Note: the PDK is modified. The flow below ran on IHP SG13G2 with a modified .lib file, in which the cells' delays, pin capacitances and power were randomly rescaled. The results are therefore not those of the original IHP SG13G2. The other PDK files (.lef, .gds, wire RC) are unchanged.

$ cat src/rtl/coin_dispense.sv
// coin_dispense: change-return dispenser. Issues a refund (in 25-paise units)
// as a sequence of coins, largest first, over a valid/ready handshake.
// Coin codes: 00=25p, 01=50p, 10=1R, 11=no coin.
// Optional stalled-handshake abort: define COIN_DISPENSE_TIMEOUT_EN.
module coin_dispense #(
    parameter int unsigned AW          = 4,
    parameter int unsigned GAP_CYC     = 2,
    parameter int unsigned TIMEOUT_CYC = 16
) (
    input  logic          clock,
    input  logic          reset,
    input  logic          start_in,
    input  logic [AW-1:0] amount_in,
    input  logic          coin_ready_in,
    output logic          coin_valid_out,
    output logic [1:0]    coin_out,
    output logic          busy_out,
    output logic          done_out,
    output logic          err_out,
    output logic [AW-1:0] rem_out,
    output logic [3:0]    coin_cnt_out
);

    localparam int unsigned GW = (GAP_CYC > 1) ? $clog2(GAP_CYC + 1) : 1;

    // Elaboration-time sanity checks on configuration.
    if (GAP_CYC < 1) begin : g_gap_chk
        $error("coin_dispense: GAP_CYC must be at least 1");
    end
    if (TIMEOUT_CYC < 1) begin : g_to_chk
        $error("coin_dispense: TIMEOUT_CYC must be at least 1");
    end

    typedef enum logic [1:0] {
        IDLE  = 2'd0,
        OFFER = 2'd1,
        GAP   = 2'd2,
        DONE  = 2'd3
    } state_t;

    state_t          state_q, state_d;
    logic [AW-1:0]   rem_q, rem_d;
    logic [3:0]      cnt_q, cnt_d;
    logic [GW-1:0]   gap_q, gap_d;
    logic [1:0]      coin_sel;
    logic [AW-1:0]   coin_units;

`ifdef COIN_DISPENSE_TIMEOUT_EN
    localparam int unsigned TW = $clog2(TIMEOUT_CYC + 1);
    logic [TW-1:0]   to_q, to_d;
    logic            err_q, err_d;
`endif

    // Greedy coin choice on the remaining amount; never exceeds rem.
    always_comb begin
        coin_sel   = 2'b00;
        coin_units = AW'(1);
        if (32'(rem_q) >= 32'd4) begin
            coin_sel   = 2'b10;
            coin_units = AW'(4);
        end else if (32'(rem_q) >= 32'd2) begin
            coin_sel   = 2'b01;
            coin_units = AW'(2);
        end
    end

    // Next-state and register updates for the dispense sequence.
    always_comb begin
        state_d = state_q;
        rem_d   = rem_q;
        cnt_d   = cnt_q;
        gap_d   = '0;
`ifdef COIN_DISPENSE_TIMEOUT_EN
        to_d    = '0;
        err_d   = 1'b0;
`endif
        unique case (state_q)
            IDLE: begin
                if (start_in) begin
                    rem_d   = amount_in;
                    cnt_d   = '0;
                    state_d = (amount_in == '0) ? DONE : OFFER;
                end
            end
            OFFER: begin
                if (coin_ready_in) begin
                    rem_d   = rem_q - coin_units;
                    cnt_d   = (cnt_q == 4'hF) ? cnt_q : cnt_q + 4'd1;
                    state_d = (rem_q == coin_units) ? DONE : GAP;
                end
`ifdef COIN_DISPENSE_TIMEOUT_EN
                else if (to_q == TW'(TIMEOUT_CYC - 1)) begin
                    state_d = DONE;
                    err_d   = 1'b1;
                end else begin
                    to_d = to_q + TW'(1);
                end
`endif
            end
            GAP: begin
                if (gap_q == GW'(GAP_CYC - 1)) begin
                    state_d = OFFER;
                end else begin
                    gap_d = gap_q + GW'(1);
                end
            end
            DONE: begin
                state_d = IDLE;
            end
            default: state_d = IDLE;
        endcase
    end

    // State and datapath registers with synchronous reset.
    always_ff @(posedge clock) begin
        if (reset) begin
            state_q <= IDLE;
            rem_q   <= '0;
            cnt_q   <= '0;
            gap_q   <= '0;
        end else begin
            state_q <= state_d;
            rem_q   <= rem_d;
            cnt_q   <= cnt_d;
            gap_q   <= gap_d;
        end
    end

`ifdef COIN_DISPENSE_TIMEOUT_EN
    // Stall counter and abort flag; the flag is high only in the DONE cycle.
    always_ff @(posedge clock) begin
        if (reset) begin
            to_q  <= '0;
            err_q <= 1'b0;
        end else begin
            to_q  <= to_d;
            err_q <= err_d;
        end
    end

    assign err_out = err_q;
`else
    assign err_out = 1'b0;
`endif

    assign coin_valid_out = (state_q == OFFER);
    assign coin_out       = (state_q == OFFER) ? coin_sel : 2'b11;
    assign busy_out       = (state_q != IDLE);
    assign done_out       = (state_q == DONE);
    assign rem_out        = rem_q;
    assign coin_cnt_out   = cnt_q;

endmodule

$ cat config.mk
export PLATFORM = ihp-sg13g2
export DESIGN_NAME = coin_dispense
export DESIGN_NICKNAME = d
export VERILOG_FILES = /design/src/rtl/coin_dispense.sv
export SDC_FILE = /design/constraint.sdc
export NUM_CORES = 1
export LEC_CHECK = 0
export ABC_AREA = 1
export BUFFER_PORTS_ARGS = -buffer_cell sg13g2_buf_1
export CORE_AREA = 18 18 81 84
export CTS_CLUSTER_DIAMETER = 80
export DETAILED_ROUTE_END_ITERATION = 16
export DIE_AREA = 0 0 99 102
export LIB_FILES = /design/modified/sg13g2_stdcell_typ_1p20V_25C.lib
export PLACE_DENSITY = 0.63
export SYNTH_ARGS = -nofsm -noshare
export SYNTH_HDL_FRONTEND = slang
export SYNTH_SLANG_ARGS = --single-unit
$ cat constraint.sdc
create_clock -name clock -period 0.9 [get_ports clock]
set_clock_uncertainty 0.15 [all_clocks]
set_input_delay 0.045 -clock clock [delete_from_list [all_inputs] [get_ports clock]]
set_output_delay 0.045 -clock clock [all_outputs]
set_load 0.05 [all_outputs]
$ cat ihp-sg13g2_excerpts/config.mk
# Excerpt of ihp-sg13g2/config.mk
# A value set with ?= is a default, which the design's own settings replace.
export DONT_USE_CELLS += \
sg13g2_lgcp_1 \
sg13g2_sighold \
sg13g2_slgcp_1 \
sg13g2_dfrbp_2
export IO_PLACER_V ?= Metal2
export IO_PLACER_H ?= Metal3
export CORE_MARGIN ?= 17.5
export PLACE_DENSITY ?= 0.65
export MIN_ROUTING_LAYER    ?= Metal2
export MAX_ROUTING_LAYER    ?= Metal5
$ cat ihp-sg13g2_excerpts/tech.lef
# Excerpt of ihp-sg13g2/lef/sg13g2_tech.lef
LAYER Metal1
  TYPE ROUTING ;
  DIRECTION HORIZONTAL ;
  PITCH 0.42 ;
  WIDTH 0.16 ;
END Metal1
LAYER Metal2
  TYPE ROUTING ;
  DIRECTION VERTICAL ;
  PITCH 0.48 ;
  WIDTH 0.20 ;
END Metal2
LAYER Metal3
  TYPE ROUTING ;
  DIRECTION HORIZONTAL ;
  PITCH 0.42 ;
  WIDTH 0.20 ;
END Metal3
LAYER Metal4
  TYPE ROUTING ;
  DIRECTION VERTICAL ;
  PITCH 0.48 ;
  WIDTH 0.20 ;
END Metal4
LAYER Metal5
  TYPE ROUTING ;
  DIRECTION HORIZONTAL ;
  PITCH 0.42 ;
  WIDTH 0.20 ;
END Metal5
# Excerpt of ihp-sg13g2/lef/sg13g2_stdcell.lef
SITE CoreSite
  CLASS CORE ;
  SIZE 0.48 BY 3.78 ;
END CoreSite
$ cat ihp-sg13g2_excerpts/setRC.tcl
# Excerpt of ihp-sg13g2/setRC.tcl
# Resistance in kohm and capacitance in pF, per um of wire. Final timing uses extracted values instead.
set_layer_rc -layer Metal2 -resistance 2.53519E-03 -capacitance 1.69121E-04
set_layer_rc -layer Metal3 -resistance 1.54329E-03 -capacitance 1.82832E-04
set_layer_rc -layer Metal4 -resistance 6.31424E-04 -capacitance 1.66454E-04
set_layer_rc -layer Metal5 -resistance 6.84051E-04 -capacitance 8.57431E-05
set_wire_rc -signal -resistance 2.07259E-03 -capacitance 1.73072E-04
set_wire_rc -clock -resistance 2.48603E-03 -capacitance 1.44812E-04
$ cat ihp-sg13g2_excerpts/modified/cells.lib
/* Modified .lib (not the original IHP SG13G2 values) */
/* An excerpt, not the whole library; the values are the modified ones that the flow read. Cells:
   for some kinds of gate, the type with the most total area after synthesis of run 1. Some cells of
   the worst setup path after layout of run 1 are included. Delay tables are given for some arcs of
   that path, cut to the rows and columns near its slews and loads. The other tables are samples,
   cut to their first index points. Everything else is left out. */
/* /design/modified/sg13g2_stdcell_typ_1p20V_25C.lib (modified) */
library (sg13g2_stdcell_typ_1p20V_25C) {
  delay_model : table_lookup;
  capacitive_load_unit (1,pf);
  leakage_power_unit : "1pW";
  time_unit : "1ns";
  voltage_unit : "1V";
  nom_voltage : 1.2;
  power_lut_template (POWER_7x7ds1) {
    variable_1 : input_transition_time;
    variable_2 : total_output_net_capacitance;
  }
  lu_table_template (TIMING_DELAY_7x7ds1) {
    variable_1 : input_net_transition;
    variable_2 : total_output_net_capacitance;
  }
  power_lut_template (passive_POWER_7x1ds1) {
    variable_1 : input_transition_time;
  }
  cell (sg13g2_a21oi_1) {
    area : 9.072;
    cell_leakage_power : 196.9;
    pin (Y) {
      direction : "output";
      function : "!((A1*A2)+B1)";
      timing () {
        related_pin : "A1";
        timing_sense : negative_unate;
        timing_type : combinational;
        cell_rise (TIMING_DELAY_7x7ds1) {
          index_1 ("0.0186, 0.0966, 0.174");
          index_2 ("0.001, 0.0234");
          values ( \
            "0.0576995, 0.219805", \
            "0.0893568, 0.259729", \
            "0.106686, 0.293296" \
          );
        }
      }
    }
    pin (A1) {
      direction : "input";
      capacitance : 0.00349615;
      rise_capacitance : 0.00346367;
      fall_capacitance : 0.00352863;
    }
    pin (A2) {
      direction : "input";
      capacitance : 0.00353741;
      rise_capacitance : 0.00359115;
      fall_capacitance : 0.00348367;
    }
    pin (B1) {
      direction : "input";
      capacitance : 0.00333882;
      rise_capacitance : 0.00342061;
      fall_capacitance : 0.00325704;
    }
  }
  cell (sg13g2_buf_1) {
    area : 7.2576;
    pin (X) {
      direction : "output";
      function : "A";
      timing () {
        related_pin : "A";
        timing_sense : positive_unate;
        timing_type : combinational;
        cell_fall (TIMING_DELAY_7x7ds1) {
          index_1 ("0.0186, 0.0966");
          index_2 ("0.001, 0.0234");
          values ( \
            "0.0700887, 0.143495", \
            "0.11369, 0.189041" \
          );
        }
      }
    }
    pin (A) {
      direction : "input";
      capacitance : 0.00196915;
      rise_capacitance : 0.00199468;
      fall_capacitance : 0.00194362;
    }
  }
  cell (sg13g2_buf_8) {
    area : 23.5872;
    cell_leakage_power : 671.909;
    pin (X) {
      direction : "output";
      function : "A";
    }
    pin (A) {
      direction : "input";
      capacitance : 0.00745223;
      rise_capacitance : 0.0075767;
      fall_capacitance : 0.00732777;
    }
  }
  cell (sg13g2_dfrbpq_1) {
    area : 48.9888;
    cell_leakage_power : 852.562;
    pin (Q) {
      direction : "output";
      function : "IQ";
    }
    pin (CLK) {
      direction : "input";
      capacitance : 0.00324053;
      rise_capacitance : 0.00347414;
      fall_capacitance : 0.00296797;
      internal_power () {
        rise_power (passive_POWER_7x1ds1) {
          index_1 ("0.0186, 0.0966, 0.174");
          values ( \
            "0.0121515, 0.0117266, 0.0117556" \
          );
        }
      }
    }
    pin (D) {
      direction : "input";
      capacitance : 0.00166096;
      rise_capacitance : 0.00164915;
      fall_capacitance : 0.00167277;
    }
    pin (RESET_B) {
      direction : "input";
      capacitance : 0.00595139;
      rise_capacitance : 0.00596301;
      fall_capacitance : 0.0059417;
    }
    ff (IQ,IQN) {
      clear : "RESET_B'";
      clocked_on : "CLK";
      next_state : "D";
    }
  }
  cell (sg13g2_dfrbpq_2) {
    area : 50.8032;
    pin (Q) {
      direction : "output";
      function : "IQ";
      timing () {
        related_pin : "CLK";
        timing_sense : non_unate;
        timing_type : rising_edge;
        cell_fall (TIMING_DELAY_7x7ds1) {
          index_1 ("0.0966, 0.174, 0.3294");
          index_2 ("0.001, 0.0468");
          values ( \
            "0.192111, 0.250674", \
            "0.215907, 0.274465", \
            "0.250367, 0.308933" \
          );
        }
      }
    }
    pin (CLK) {
      direction : "input";
      capacitance : 0.0032515;
      rise_capacitance : 0.00348551;
      fall_capacitance : 0.00297848;
    }
    pin (D) {
      direction : "input";
      capacitance : 0.00166524;
      rise_capacitance : 0.0016536;
      fall_capacitance : 0.00167689;
    }
    pin (RESET_B) {
      direction : "input";
      capacitance : 0.00600294;
      rise_capacitance : 0.00601506;
      fall_capacitance : 0.00599285;
    }
    ff (IQ,IQN) {
      clear : "RESET_B'";
      clocked_on : "CLK";
      next_state : "D";
    }
  }
  cell (sg13g2_inv_1) {
    area : 5.4432;
    cell_leakage_power : 64.8933;
    pin (Y) {
      direction : "output";
      function : "!(A)";
      timing () {
        related_pin : "A";
        timing_sense : negative_unate;
        timing_type : combinational;
        cell_fall (TIMING_DELAY_7x7ds1) {
          index_1 ("0.0186, 0.0966");
          index_2 ("0.001, 0.0234, 0.039");
          values ( \
            "0.0151117, 0.0548326, 0.0810221", \
            "0.03016, 0.089566, 0.118166" \
          );
        }
      }
      internal_power () {
        related_pin : "A";
        rise_power (POWER_7x7ds1) {
          index_1 ("0.0186, 0.0966");
          index_2 ("0.001, 0.0234");
          values ( \
            "0.00249013, 0.00320215", \
            "0.00248939, 0.00280579" \
          );
        }
      }
    }
    pin (A) {
      direction : "input";
      capacitance : 0.0026954;
      rise_capacitance : 0.00274405;
      fall_capacitance : 0.00264677;
    }
  }
  cell (sg13g2_nand2_1) {
    area : 7.2576;
    cell_leakage_power : 151.117;
    pin (Y) {
      direction : "output";
      function : "!(A*B)";
      timing () {
        related_pin : "A";
        timing_sense : negative_unate;
        timing_type : combinational;
        cell_rise (TIMING_DELAY_7x7ds1) {
          index_1 ("0.0186, 0.0966, 0.174");
          index_2 ("0.001, 0.0234");
          values ( \
            "0.0254442, 0.0972835", \
            "0.0489503, 0.145055", \
            "0.0606808, 0.182905" \
          );
        }
      }
    }
    pin (A) {
      direction : "input";
      capacitance : 0.00337654;
      rise_capacitance : 0.00342534;
      fall_capacitance : 0.00332774;
    }
    pin (B) {
      direction : "input";
      capacitance : 0.0034844;
      rise_capacitance : 0.00362236;
      fall_capacitance : 0.00334643;
    }
  }
  cell (sg13g2_nor2_1) {
    area : 7.2576;
    cell_leakage_power : 121.898;
    pin (Y) {
      direction : "output";
      function : "!(A+B)";
      timing () {
        related_pin : "B";
        timing_sense : negative_unate;
        timing_type : combinational;
        cell_rise (TIMING_DELAY_7x7ds1) {
          index_1 ("0.0186, 0.0966");
          index_2 ("0.001, 0.0234");
          values ( \
            "0.0315449, 0.149417", \
            "0.0519033, 0.180837" \
          );
        }
      }
      internal_power () {
        related_pin : "B";
        rise_power (POWER_7x7ds1) {
          index_1 ("0.0186, 0.0966, 0.174");
          index_2 ("0.001, 0.0234");
          values ( \
            "0.00291996, 0.00346611", \
            "0.00281092, 0.003135", \
            "0.00301235, 0.00310609" \
          );
        }
      }
    }
    pin (A) {
      direction : "input";
      capacitance : 0.00249336;
      rise_capacitance : 0.00246999;
      fall_capacitance : 0.00251673;
    }
    pin (B) {
      direction : "input";
      capacitance : 0.00239363;
      rise_capacitance : 0.00245407;
      fall_capacitance : 0.00233318;
    }
  }
  cell (sg13g2_nor2b_2) {
    area : 12.7008;
    pin (Y) {
      direction : "output";
      function : "!(A+!B_N)";
      timing () {
        related_pin : "B_N";
        timing_sense : positive_unate;
        timing_type : combinational;
        cell_rise (TIMING_DELAY_7x7ds1) {
          index_1 ("0.0186, 0.0966");
          index_2 ("0.001, 0.0468");
          values ( \
            "0.069916, 0.190444", \
            "0.10376, 0.224393" \
          );
        }
      }
    }
    pin (A) {
      direction : "input";
      capacitance : 0.00465075;
      rise_capacitance : 0.00477894;
      fall_capacitance : 0.00452257;
    }
    pin (B_N) {
      direction : "input";
      capacitance : 0.00219799;
      rise_capacitance : 0.00223452;
      fall_capacitance : 0.00216145;
    }
  }
  cell (sg13g2_o21ai_1) {
    area : 9.072;
    cell_leakage_power : 198.825;
    pin (Y) {
      direction : "output";
      function : "!((A1+A2)*B1)";
      timing () {
        related_pin : "A1";
        timing_sense : negative_unate;
        timing_type : combinational;
        cell_rise (TIMING_DELAY_7x7ds1) {
          index_1 ("0.0186, 0.0966");
          index_2 ("0.001, 0.0234, 0.039");
          values ( \
            "0.0648363, 0.216918, 0.321054", \
            "0.0924879, 0.248351, 0.352762" \
          );
        }
      }
    }
    pin (A1) {
      direction : "input";
      capacitance : 0.00310183;
      rise_capacitance : 0.00318705;
      fall_capacitance : 0.00301661;
    }
    pin (A2) {
      direction : "input";
      capacitance : 0.00307335;
      rise_capacitance : 0.00324534;
      fall_capacitance : 0.00290137;
    }
    pin (B1) {
      direction : "input";
      capacitance : 0.00295286;
      rise_capacitance : 0.00303565;
      fall_capacitance : 0.00287007;
    }
  }
  cell (sg13g2_tiehi) {
    area : 7.2576;
    cell_leakage_power : 107.422;
    pin (L_HI) {
      direction : "output";
      function : "1";
    }
  }
}
The following results are with the modified .lib, not the original.
# The excerpt's cells in the synthesized netlist of run 1
[synth_cells_by_type] lib_cell="dfrbpq_1" n=12 area_um2=587.9
[synth_cells_by_type] lib_cell="nor2_1" n=35 area_um2=254.0
[synth_cells_by_type] lib_cell="inv_1" n=15 area_um2=81.6
[synth_cells_by_type] lib_cell="nor2b_2" n=3 area_um2=38.1
[synth_cells_by_type] lib_cell="a21oi_1" n=4 area_um2=36.3
[synth_cells_by_type] lib_cell="nand2_1" n=4 area_um2=29.0
[synth_cells_by_type] lib_cell="o21ai_1" n=3 area_um2=27.2
[synth_cells_by_type] lib_cell="buf_8" n=1 area_um2=23.6
[synth_cells_by_type] lib_cell="buf_1" n=2 area_um2=14.5
[synth_cells_by_type] lib_cell="tiehi" n=1 area_um2=7.3
[synth_cells_by_type] lib_cell="types not in the excerpt (8)" n=37 area_um2=353.8
[synth_cells_by_type] lib_cell="all cells" n=117 area_um2=1453.3

# Worst setup path after layout of run 1, arc by arc
# Loads are pin plus wire capacitance. Wire resistance can move a delay away from a plain table lookup.
[layout_launch] kind="register to register" launch_clock_arrival_ns=0.2365
[layout_path_arcs] lib_cell="dfrbpq_2" pins="CLK to Q" edges="rise to fall" input_wire_delay_ns=0.0000 input_slew_ns=0.1175 fanout=6 load_cap_pF=0.0286 cell_delay_ns=0.2337
[layout_path_arcs] lib_cell="buf_8" pins="A to X" edges="fall to fall" input_wire_delay_ns=0.0002 input_slew_ns=0.0529 fanout=2 load_cap_pF=0.0090 cell_delay_ns=0.1094
[layout_path_arcs] lib_cell="buf_1" pins="A to X" edges="fall to fall" input_wire_delay_ns=0.0000 input_slew_ns=0.0269 fanout=1 load_cap_pF=0.0039 cell_delay_ns=0.0841
[layout_path_arcs] lib_cell="nor2_1" pins="B to Y" edges="fall to rise" input_wire_delay_ns=0.0000 input_slew_ns=0.0296 fanout=1 load_cap_pF=0.0028 cell_delay_ns=0.0442
[layout_path_arcs] lib_cell="nor2b_2" pins="B_N to Y" edges="rise to rise" input_wire_delay_ns=0.0000 input_slew_ns=0.0388 fanout=1 load_cap_pF=0.0064 cell_delay_ns=0.0929
[layout_path_arcs] lib_cell="inv_1" pins="A to Y" edges="rise to fall" input_wire_delay_ns=0.0001 input_slew_ns=0.0423 fanout=1 load_cap_pF=0.0089 cell_delay_ns=0.0357
[layout_path_arcs] lib_cell="nor3_2" pins="C to Y" edges="fall to rise" input_wire_delay_ns=0.0002 input_slew_ns=0.0281 fanout=1 load_cap_pF=0.0034 cell_delay_ns=0.0534
[layout_path_arcs] lib_cell="nor2b_1" pins="A to Y" edges="rise to fall" input_wire_delay_ns=0.0000 input_slew_ns=0.0537 fanout=1 load_cap_pF=0.0038 cell_delay_ns=0.0350
[layout_path_arcs] lib_cell="nor2b_1" pins="A to Y" edges="fall to rise" input_wire_delay_ns=0.0000 input_slew_ns=0.0248 fanout=1 load_cap_pF=0.0043 cell_delay_ns=0.0505
[layout_path_arcs] lib_cell="nor2b_1" pins="A to Y" edges="rise to fall" input_wire_delay_ns=0.0000 input_slew_ns=0.0475 fanout=1 load_cap_pF=0.0067 cell_delay_ns=0.0402
[layout_path_arcs] lib_cell="nor2b_1" pins="A to Y" edges="fall to rise" input_wire_delay_ns=0.0001 input_slew_ns=0.0297 fanout=1 load_cap_pF=0.0030 cell_delay_ns=0.0450
[layout_path_end] arrival_ns=1.0613 t_required_ns=0.8657 slack_ns=-0.1956

The following results are with the modified .lib, not the original.
==> impl_metrics.env, run 1 <==
export IMPL_die_h_um=102
export IMPL_clkSinkCount=12
export IMPL_crit_fanout=6
export IMPL_drtIter0Drc=62
export IMPL_crit_chain="buf_8 > buf_1 > nor2_1 > nor2b_2 > inv_1 > nor3_2 > nor2b_1 > nor2b_1 > nor2b_1 > nor2b_1"
export IMPL_r2r_end="state_q[0]"
export IMPL_finalCritPeriodShare_pct=122
export IMPL_grtUsageTotal_pct=4.95
export IMPL_synth_cells=117
export IMPL_cts_path_max_buffers=2
export IMPL_min_path_type="in -> reg"
export IMPL_drt_wirelength_per_cell_um=18.5
export IMPL_initial_core_util_pct=36.2
export IMPL_synth_cell_area_um2=1450
export IMPL_pwr_share_clk_pct=5.2
export IMPL_post_synth_top_area_cell="dfrbpq_1"
export IMPL_r2r_slack_ps=-200
export IMPL_min_period_ps=1100
export IMPL_crit_type="reg -> reg"
export IMPL_ys_types=18
export IMPL_crit_path_start_kind="flip-flop"
export IMPL_max_freq_ghz=0.913
export IMPL_clk_latency_ps=240
export IMPL_grt_start_max_net_pins=7
export IMPL_p_int_w=0.00274
export IMPL_post_synth_cell_area_avg_um2=12.4
export IMPL_area_delta_synth_final_pct=71.3
export IMPL_grt_pass1_wl_um=5560
export IMPL_fin_ws_ps=-196
export IMPL_yosysSeqAreaShare_pct=40.4
export IMPL_vdd_drop_max_mv=15.0
export IMPL_final_setup_tns_ps=-2040
export IMPL_drt_wl_total_um=3490
export IMPL_cts_tree="done"
export IMPL_p_sw_w=0.00133
export IMPL_port_buffers=20
export IMPL_fill_cells=221
export IMPL_reg2reg_depth=10
export IMPL_status="finished, violations left"
export IMPL_holdPathEnd="rem_out[3]"
export IMPL_vias_per_cell=4.99
export IMPL_drv_cap=0
export IMPL_crit_top_cell="nor2b_1"
export IMPL_power_density_nw_per_um2=1640
export IMPL_worstSetupEndpointType="flip-flop"
export IMPL_drc=0
export IMPL_crit_path_max_incr_delay_ps=230
export IMPL_firstDrtPassIters=4
export IMPL_rows=17
export IMPL_worst_r2r_startpoint="state_q[1]"
export IMPL_fp_dieW_um=99
export IMPL_htreeDepth=1
export IMPL_antenna_cells=0
export IMPL_power_leakage_nw=190
export IMPL_worst_pin_slew_ps=167
export IMPL_cp_arrival_ps=1060
export IMPL_power_frac_seq_pct=27.5
export IMPL_finalPower_w=0.00407
export IMPL_p_sw_share_pct=32.6
export IMPL_overflow=0
export IMPL_path_clk_slew_ps=120
export IMPL_drv_fanout=0
export IMPL_ant_nets=0
export IMPL_gp_congestion=0.462
export IMPL_io_pins=22
export IMPL_die_area_um2=10100
export IMPL_tap_cells=0
export IMPL_synth_area_leaders="dfrbpq_1 40%, nor2_1 17%, nor3_1 8.7%"
export IMPL_setup_viol=16
export IMPL_crit_required_ps=870
export IMPL_fin_nets=199
export IMPL_synth_seq_cells=12
export IMPL_maxSlewHeadroom_pct=93.3
export IMPL_rsz0062_at_grt="true"
export IMPL_yosysWarningCount=1
export IMPL_core_area_um2=4010
export IMPL_highest_layer="Metal4"
export IMPL_hold_start="reset"
export IMPL_vias=944
export IMPL_grt_pass1_vias=936
export IMPL_cts_root_buf="buf_2"
export IMPL_wl_metal4_um=154
export IMPL_hold_depth=3
export IMPL_cts_buffers=3
export IMPL_drv_slew=0
export IMPL_synth_top_area_share_pct=40.4
export IMPL_antenna_found_initial=0
export IMPL_dp_hpwl_um=2350
export IMPL_drive_gt1_share_pct=38.1
export IMPL_comb_power_share_pct=67.3
export IMPL_hold_viol_final=0
export IMPL_critical_path_slowest_cell="dfrbpq_2"
export IMPL_violations="negative setup slack"
export IMPL_wl_metal3_um=1310
export IMPL_wl_metal2_um=2030
## power groups by stage
stage | sequential [W] | combinational, W | clock [W]
2_1_floorplan | 0.00123 | 0.000977 | 0
3_3_place_gp | 0.00109 | 0.00158 | 0
3_5_place_dp | 0.00110 | 0.00159 | 0
4_1_cts | 0.00109 | 0.00223 | 0.000228
5_1_grt | 0.00114 | 0.00289 | 0.000246
6_report | 0.00112 | 0.00274 | 0.000213
## timing repair
action | in CTS | in global routing
pin swaps | 7 | 5
endpoints found under the hold margin | 8 | 0
gates resized for setup | 50 | 28
endpoints found under the setup margin | 24 | 24
setup buffers | 7 | 1
hold buffers | 6 | 0
## sequential cells by signal, indices dropped and copies added (netlist names)
signal / flops
rem_out: 4
state_q: 2
gap_q: 2
coin_cnt_out: 4
## per-layer routing
metal	track usage [%]	vias to the layer above
Metal5	0	-
Metal4	0	0
Metal3	6.76	28
Metal2	13.8	417
Metal1	-	499
## logic make-up after synthesis
kind of cell | after synthesis | share of synthesized area (%)
buffers and inverters | 22 | 10.7
AO/OA/AOI/OAI | 7 | 4.37
flip-flops | 12 | 40.4
other | 2 | 0.999
AND/OR/NAND/NOR | 74 | 43.4
## synthesized netlist by cell type
| cell type | number |
|---|---|
| a21oi_1 | 4 |
| buf_1 | 2 |
| buf_8 | 1 |
| dfrbpq_1 | 12 |
| inv_1 | 15 |
| inv_2 | 2 |
| inv_4 | 2 |
| nand2_1 | 4 |
| nor2_1 | 35 |
| nor2_2 | 6 |
| nor2b_1 | 10 |
| nor2b_2 | 3 |
| nor3_1 | 14 |
| nor3_2 | 1 |
| nor4_1 | 1 |
| o21ai_1 | 3 |
| tiehi | 1 |
| tielo | 1 |
## worst max-delay path: cells and delay by family (launching register included)
kind	cells	cell delay (ps)
buffers and inverters	3	230
flip-flops	1	230
AND/OR/NAND/NOR	7	350
## area by class of cell
cell class / instances / area (um2) / share of cell area, %
tie cells: 13 / 94.3 / 3.79
repair buffers: 61 / 844 / 33.9
clock buffers: 3 / 27.2 / 1.09
flip-flops and latches: 12 / 601 / 24.1
multi-input cells: 81 / 804 / 32.3
inverters: 19 / 120 / 4.81
## layout by cell type, fill, tap and decap left out
cell type / netlist / final
buf_8: 1 / 15
nor4_1: 1 / 1
a21oi_1: 4 / 2
nor3_1: 14 / 7
nor3_2: 1 / 8
buf_16: 0 / 2
nand2_1: 4 / 2
dfrbpq_1: 12 / 5
nor2_1: 35 / 25
a21oi_2: 0 / 2
tiehi: 1 / 12
nor2_2: 6 / 16
inv_1: 15 / 14
nor2b_1: 10 / 9
buf_4: 0 / 2
dlygate4sd3_1: 0 / 6
inv_2: 2 / 3
buf_1: 2 / 30
nand2_2: 0 / 2
tielo: 1 / 1
inv_4: 2 / 2
dfrbpq_2: 0 / 7
o21ai_1: 3 / 3
nor2b_2: 3 / 4
buf_2: 0 / 9
## worst max path at each step
| stage | from | endpoint | cells after the start |
|---|---|---|---|
| floorplan | state_q[0] | coin_cnt_out[0] | 12 |
| global placement | state_q[1] | coin_cnt_out[2] | 10 |
| finish | state_q[1] | state_q[0] | 10 |
| detailed placement | state_q[1] | coin_cnt_out[2] | 8 |
| CTS | state_q[1] | coin_out[1] | 4 |
| global route | state_q[1] | state_q[0] | 10 |
## per-stage QoR
| step | hold WS, ps | setup WS [ps] | std cells | util (%) | cell area [um2] |
|---|---|---|---|---|---|
| final | 14.9 | -196 | 189 | 62.1 | 2490 |
| after global routing | 14.4 | -277 | 189 | 62.1 | 2490 |
| after CTS | -22.2 | -177 | 188 | 56.8 | 2280 |
| after detailed placement | 90.7 | -166 | 172 | 46.2 | 1850 |
| after global placement | 86.9 | -155 | 172 | 46.2 | 1850 |
| after floorplan | -46.6 | -229 | 128 | - | 1550 |
Power figures use the tool's default switching activity.
==> run 2: changes to the inputs <==
- CORE_AREA: 18 18 81 84 -> default
- CORE_MARGIN: default -> 25
- CORE_UTILIZATION: default -> 35
- DIE_AREA: 0 0 99 102 -> default
- PLACE_DENSITY: 0.63 -> 0.6
The following results are with the modified .lib, not the original.
==> impl_metrics.env, run 2 (synthesized netlist as in run 1, its figures left out) <==
export IMPL_die_area_um2=13100
export IMPL_antenna_found_initial=0
export IMPL_tap_cells=0
export IMPL_hold_ws_ps=-5.59
export IMPL_htreeDepth=1
export IMPL_cts_root_buf="buf_2"
export IMPL_grtUsageTotal_pct=3.73
export IMPL_ant_nets=0
export IMPL_rows=16
export IMPL_cts_buffers=3
export IMPL_drt_wirelength_per_cell_um=18.7
export IMPL_crit_top_cell="buf_8"
export IMPL_maxSlewHeadroom_pct=94.1
export IMPL_comb_power_share_pct=65.2
export IMPL_clk_latency_ps=230
export IMPL_final_common_cell="buf_1"
export IMPL_firstDrtPassIters=3
export IMPL_drv_cap=0
export IMPL_crit_chain="inv_4 > nor2_2 > buf_8 > nand2_2 > buf_8"
export IMPL_crit_path_max_incr_delay_ps=230
export IMPL_p_int_w=0.00254
export IMPL_drc=0
export IMPL_grt_pass1_wl_um=5260
export IMPL_grt_pass1_vias=889
export IMPL_power_leakage_nw=184
export IMPL_min_path_type="in -> reg"
export IMPL_setup_viol=18
export IMPL_hold_viol_final=3
export IMPL_finalCritPeriodShare_pct=122
export IMPL_area_delta_synth_final_pct=66.7
export IMPL_crit_required_ps=700
export IMPL_drt_wl_total_um=3430
export IMPL_worst_pin_slew_ps=149
export IMPL_worstSetupEndpointType="primary output"
export IMPL_layout_cells_non_filler=183
export IMPL_place_inst=167
export IMPL_final_cell_mix="28 x buf_1, 25 x nor2_1, 16 x nor2_2"
export IMPL_dpl_cell_area_um2=1810
export IMPL_fin_nets=193
export IMPL_vias_per_cell=4.63
export IMPL_max_freq_ghz=0.913
export IMPL_gp_congestion=0.498
export IMPL_final_cell_area_um2=2420
export IMPL_grt_start_max_net_pins=8
export IMPL_port_buffers=20
export IMPL_rsz0062_at_grt="true"
export IMPL_io_pins=22
export IMPL_drv_fanout=0
export IMPL_overflow=0
export IMPL_antenna_cells=0
export IMPL_power_frac_seq_pct=29.3
export IMPL_dp_hpwl_um=2450
export IMPL_drive_gt1_share_pct=37.7
export IMPL_fin_ws_ps=-195
export IMPL_core_area_um2=3860
export IMPL_drtIter0Drc=40
export IMPL_crit_type="reg -> out"
export IMPL_crit_fanout=4
export IMPL_drv_slew=0
export IMPL_status="finished, violations left"
export IMPL_cts_tree="done"
export IMPL_clkSinkCount=12
export IMPL_critical_path_slowest_cell="dfrbpq_2"
export IMPL_min_period_ps=1090
export IMPL_vias=848
export IMPL_p_sw_share_pct=33.2
export IMPL_cp_arrival_ps=900
export IMPL_violations="negative hold slack, negative setup slack"
export IMPL_pwr_share_clk_pct=5.5
export IMPL_fp_dieW_um=114
export IMPL_initial_core_util_pct=37.6
export IMPL_power_density_nw_per_um2=1570
export IMPL_cts_path_max_buffers=2
export IMPL_vdd_drop_max_mv=11.4
export IMPL_crit_path_start_kind="flip-flop"
export IMPL_path_clk_slew_ps=100
export IMPL_fill_cells=193
export IMPL_p_sw_w=0.00126
export IMPL_die_h_um=114
export IMPL_dp_slack_ps=-122
export IMPL_final_setup_tns_ps=-2340
==> run 2: cell types whose count changed in the layout (fill, tap and decap cells not counted), moves of 2 or more <==
cell,previous run,this run
a21oi_2,2,4
buf_8,15,13
a21oi_1,2,0
dfrbpq_2,7,5
buf_1,30,28
dfrbpq_1,5,7
buf_2,9,7
==> run 2: power groups by stage <==
stage	combinational (W)	sequential, W	clock (W)
after floorplan	0.000977	0.00123	0
after global placement	0.00153	0.00109	0
after detailed placement	0.00154	0.00109	0
after CTS	0.00214	0.00109	0.000214
after global routing	0.00266	0.00113	0.000238
final	0.00248	0.00112	0.000208
==> run 2: per-layer routing <==
layer	vias to the layer above	part of all wire [%]	wire length (um)	global-route usage, %
Metal1	482	-	-	-
Metal2	354	51	1750	9.12
Metal3	12	47	1600	5.99
Metal4	0	2.3	80	0.185
Metal5	-	0	0	0
==> run 2: repair_timing <==
item	4_1_cts	5_1_grt
endpoints found under the setup margin	24	24
endpoints found under the hold margin	9	0
pin swaps	8	3
hold buffers	6	0
gates resized for setup	53	27
setup buffers	8	3
==> run 2: area by class of cell <==
class	count	area (um2)	area share [%]
timing repair buffer	55	764	31.5
multi-input combinational	81	818	33.8
tie	13	94.3	3.90
sequential	12	597	24.6
clock buffer	3	27.2	1.12
inverter	19	122	5.02
==> run 2: path summary, 6_finish.rpt <==
path / startpoint / end / slack [ps] / cells after the start
worst max-delay path: state_q[0] / coin_out[1] / -190 / 5
worst min-delay path: reset / coin_cnt_out[0] / -6 / 3
worst max register to register: state_q[0] / rem_out[3] / -170 / 8
worst min register to register: gap_q[1] / gap_q[1] / 120 / 2
==> run 2: critical path: cells and delay by family (launching register included) <==
kind                   cells  cell delay (ps)
and+or+nand+nor            2              140
DFF                        1              230
buffers and inverters      3              280
==> run 2: per-stage QoR <==
stage	utilization (%)	total power (W)
2_1_floorplan	-	0.00221
6_report	62.7	0.00380
5_1_grt	62.7	0.00403
4_1_cts	58.2	0.00345
3_3_place_gp	47.0	0.00262
3_5_place_dp	47.0	0.00263
==> run 3: changes to the inputs <==
- PLACE_DENSITY: 0.6 -> 0.58
- clock period: 0.9 -> 1.2 ns (I/O delays scaled with it)
The following results are with the modified .lib, not the original.
==> impl_metrics.env, run 3 (synthesized netlist as in run 1, its figures left out) <==
export IMPL_crit_fanout=6
export IMPL_port_buffers=20
export IMPL_overflow=0
export IMPL_drt_wl_total_um=2920
export IMPL_drv_fanout=0
export IMPL_fill_cells=260
export IMPL_dpl_cell_area_um2=1650
export IMPL_fin_nets=168
export IMPL_drv_cap=0
export IMPL_cts_path_max_buffers=2
export IMPL_wl_metal3_um=1480
export IMPL_tap_cells=0
export IMPL_max_freq_ghz=0.866
export IMPL_cp_arrival_ps=940
export IMPL_antenna_found_initial=0
export IMPL_final_cell_area_um2=1820
export IMPL_die_h_um=114
export IMPL_rows=16
export IMPL_drv_slew=0
export IMPL_antenna_cells=0
export IMPL_cp_top_family="buffers and inverters"
export IMPL_worst_pin_slew_ps=299
export IMPL_area_delta_synth_final_pct=25.0
export IMPL_die_area_um2=13100
export IMPL_finalCritPeriodShare_pct=96.2
export IMPL_comb_power_share_pct=51.3
export IMPL_rsz0062_at_grt="true"
export IMPL_drt_wirelength_per_cell_um=18.5
export IMPL_crit_required_ps=990
export IMPL_clkSinkCount=12
export IMPL_drive_gt1_share_pct=13.3
export IMPL_htreeDepth=1
export IMPL_path_clk_slew_ps=110
export IMPL_min_period_ps=1150
export IMPL_place_inst=147
export IMPL_grt_start_max_net_pins=9
export IMPL_min_path_type="reg -> reg"
export IMPL_fin_ws_ps=45.1
export IMPL_hold_ws_ps=111
export IMPL_cts_tree="done"
export IMPL_crit_path_max_incr_delay_ps=320
export IMPL_crit_path_start_kind="flip-flop"
export IMPL_critPathBufInv=2
export IMPL_power_frac_seq_pct=40.9
export IMPL_fp_dieW_um=114
export IMPL_drtIter0Drc=49
export IMPL_io_pins=22
export IMPL_firstDrtPassIters=4
export IMPL_vias_per_cell=4.96
export IMPL_drc=0
export IMPL_vias=783
export IMPL_p_int_w=0.00124
export IMPL_power_leakage_nw=230
export IMPL_grtUsageTotal_pct=3.41
export IMPL_wl_metal4_um=34
export IMPL_maxSlewHeadroom_pct=88.1
export IMPL_dp_slack_ps=90.7
export IMPL_crit_chain="inv_4 > nor2_2 > buf_1"
export IMPL_core_area_um2=3860
export IMPL_setup_viol=0
export IMPL_vdd_drop_max_mv=5.56
export IMPL_status="completed"
export IMPL_grt_pass1_vias=844
export IMPL_final_cell_mix="35 x nor2_1, 21 x buf_1, 15 x inv_1"
export IMPL_grt_pass1_wl_um=4870
export IMPL_hold_viol_final=0
export IMPL_cts_buffers=3
export IMPL_gp_congestion=0.500
export IMPL_wl_metal2_um=1400
export IMPL_final_common_cell="nor2_1"
export IMPL_initial_core_util_pct=37.6
export IMPL_critical_path_slowest_cell="buf_1"
export IMPL_ant_nets=0
export IMPL_worstSetupEndpointType="primary output"
export IMPL_layout_cells_non_filler=158
export IMPL_clk_latency_ps=240
export IMPL_p_sw_share_pct=38.8
export IMPL_final_setup_tns_ps=0
export IMPL_cts_root_buf="buf_2"
export IMPL_power_density_nw_per_um2=1110
export IMPL_dp_hpwl_um=2410
export IMPL_p_sw_w=0.000785
export IMPL_crit_type="reg -> out"
export IMPL_pwr_share_clk_pct=7.8
==> run 3: layout make-up <==
type                       count  area [um2]  share of cell area [%]
multi-input combinational     81         695                    38.3
sequential                    12         591                    32.6
timing repair buffer          30         290                    16.0
inverter                      19         118                    6.49
tie                           13        94.3                    5.19
clock buffer                   3        27.2                    1.50
==> run 3: worst paths after layout <==
path | start | endpoint | slack, ps | depth (start not counted)
setup reg to reg | rem_out[2] | rem_out[2] | 100 | 7
setup / recovery | state_q[0] | coin_valid_out | 50 | 3
hold / removal | gap_q[1] | gap_q[1] | 110 | 2
hold reg to reg | gap_q[1] | gap_q[1] | 110 | 2
==> run 3: what timing repair did <==
item	in CTS	in global routing
setup buffers	0	1
pin swaps	0	1
setup endpoints to repair	3	7
gates resized for setup	3	2
hold buffers	7	0
endpoints found under the hold margin	8	0
==> run 3: routing by layer <==
metal	GRT usage, %	share of wire [%]	vias up
Metal1	-	-	432
Metal2	7.83	48	339
Metal4	0	1.2	2
Metal5	0	0.10	-
Metal3	6.02	51	10
==> run 3: metrics by stage <==
step                util (%)  total power [W]
floorplan                  -          0.00165
global placement        42.9          0.00183
detailed placement      42.9          0.00184
CTS                     46.7          0.00202
global route            47.0          0.00218
finish                  47.0          0.00202
==> run 3: worst reg2reg max path, stage delays in order (launching register included) <==
cell      delay, ps
dfrbpq_1        220
nor2_1          120
inv_1            40
nor3_1          200
nor2_1           70
nor3_1          110
nor2_1           50
nor2_1           40
==> run 3: power by group through the flow <==
| stage | Clock (W) | Sequential (W) | Combinational [W] |
|---|---|---|---|
| 2_1_floorplan | 0 | 0.000922 | 0.000724 |
| 3_3_place_gp | 0 | 0.000839 | 0.000992 |
| 3_5_place_dp | 0 | 0.000840 | 0.000996 |
| 4_1_cts | 0.000167 | 0.000827 | 0.00102 |
| 5_1_grt | 0.000184 | 0.000840 | 0.00116 |
| 6_report | 0.000159 | 0.000827 | 0.00104 |
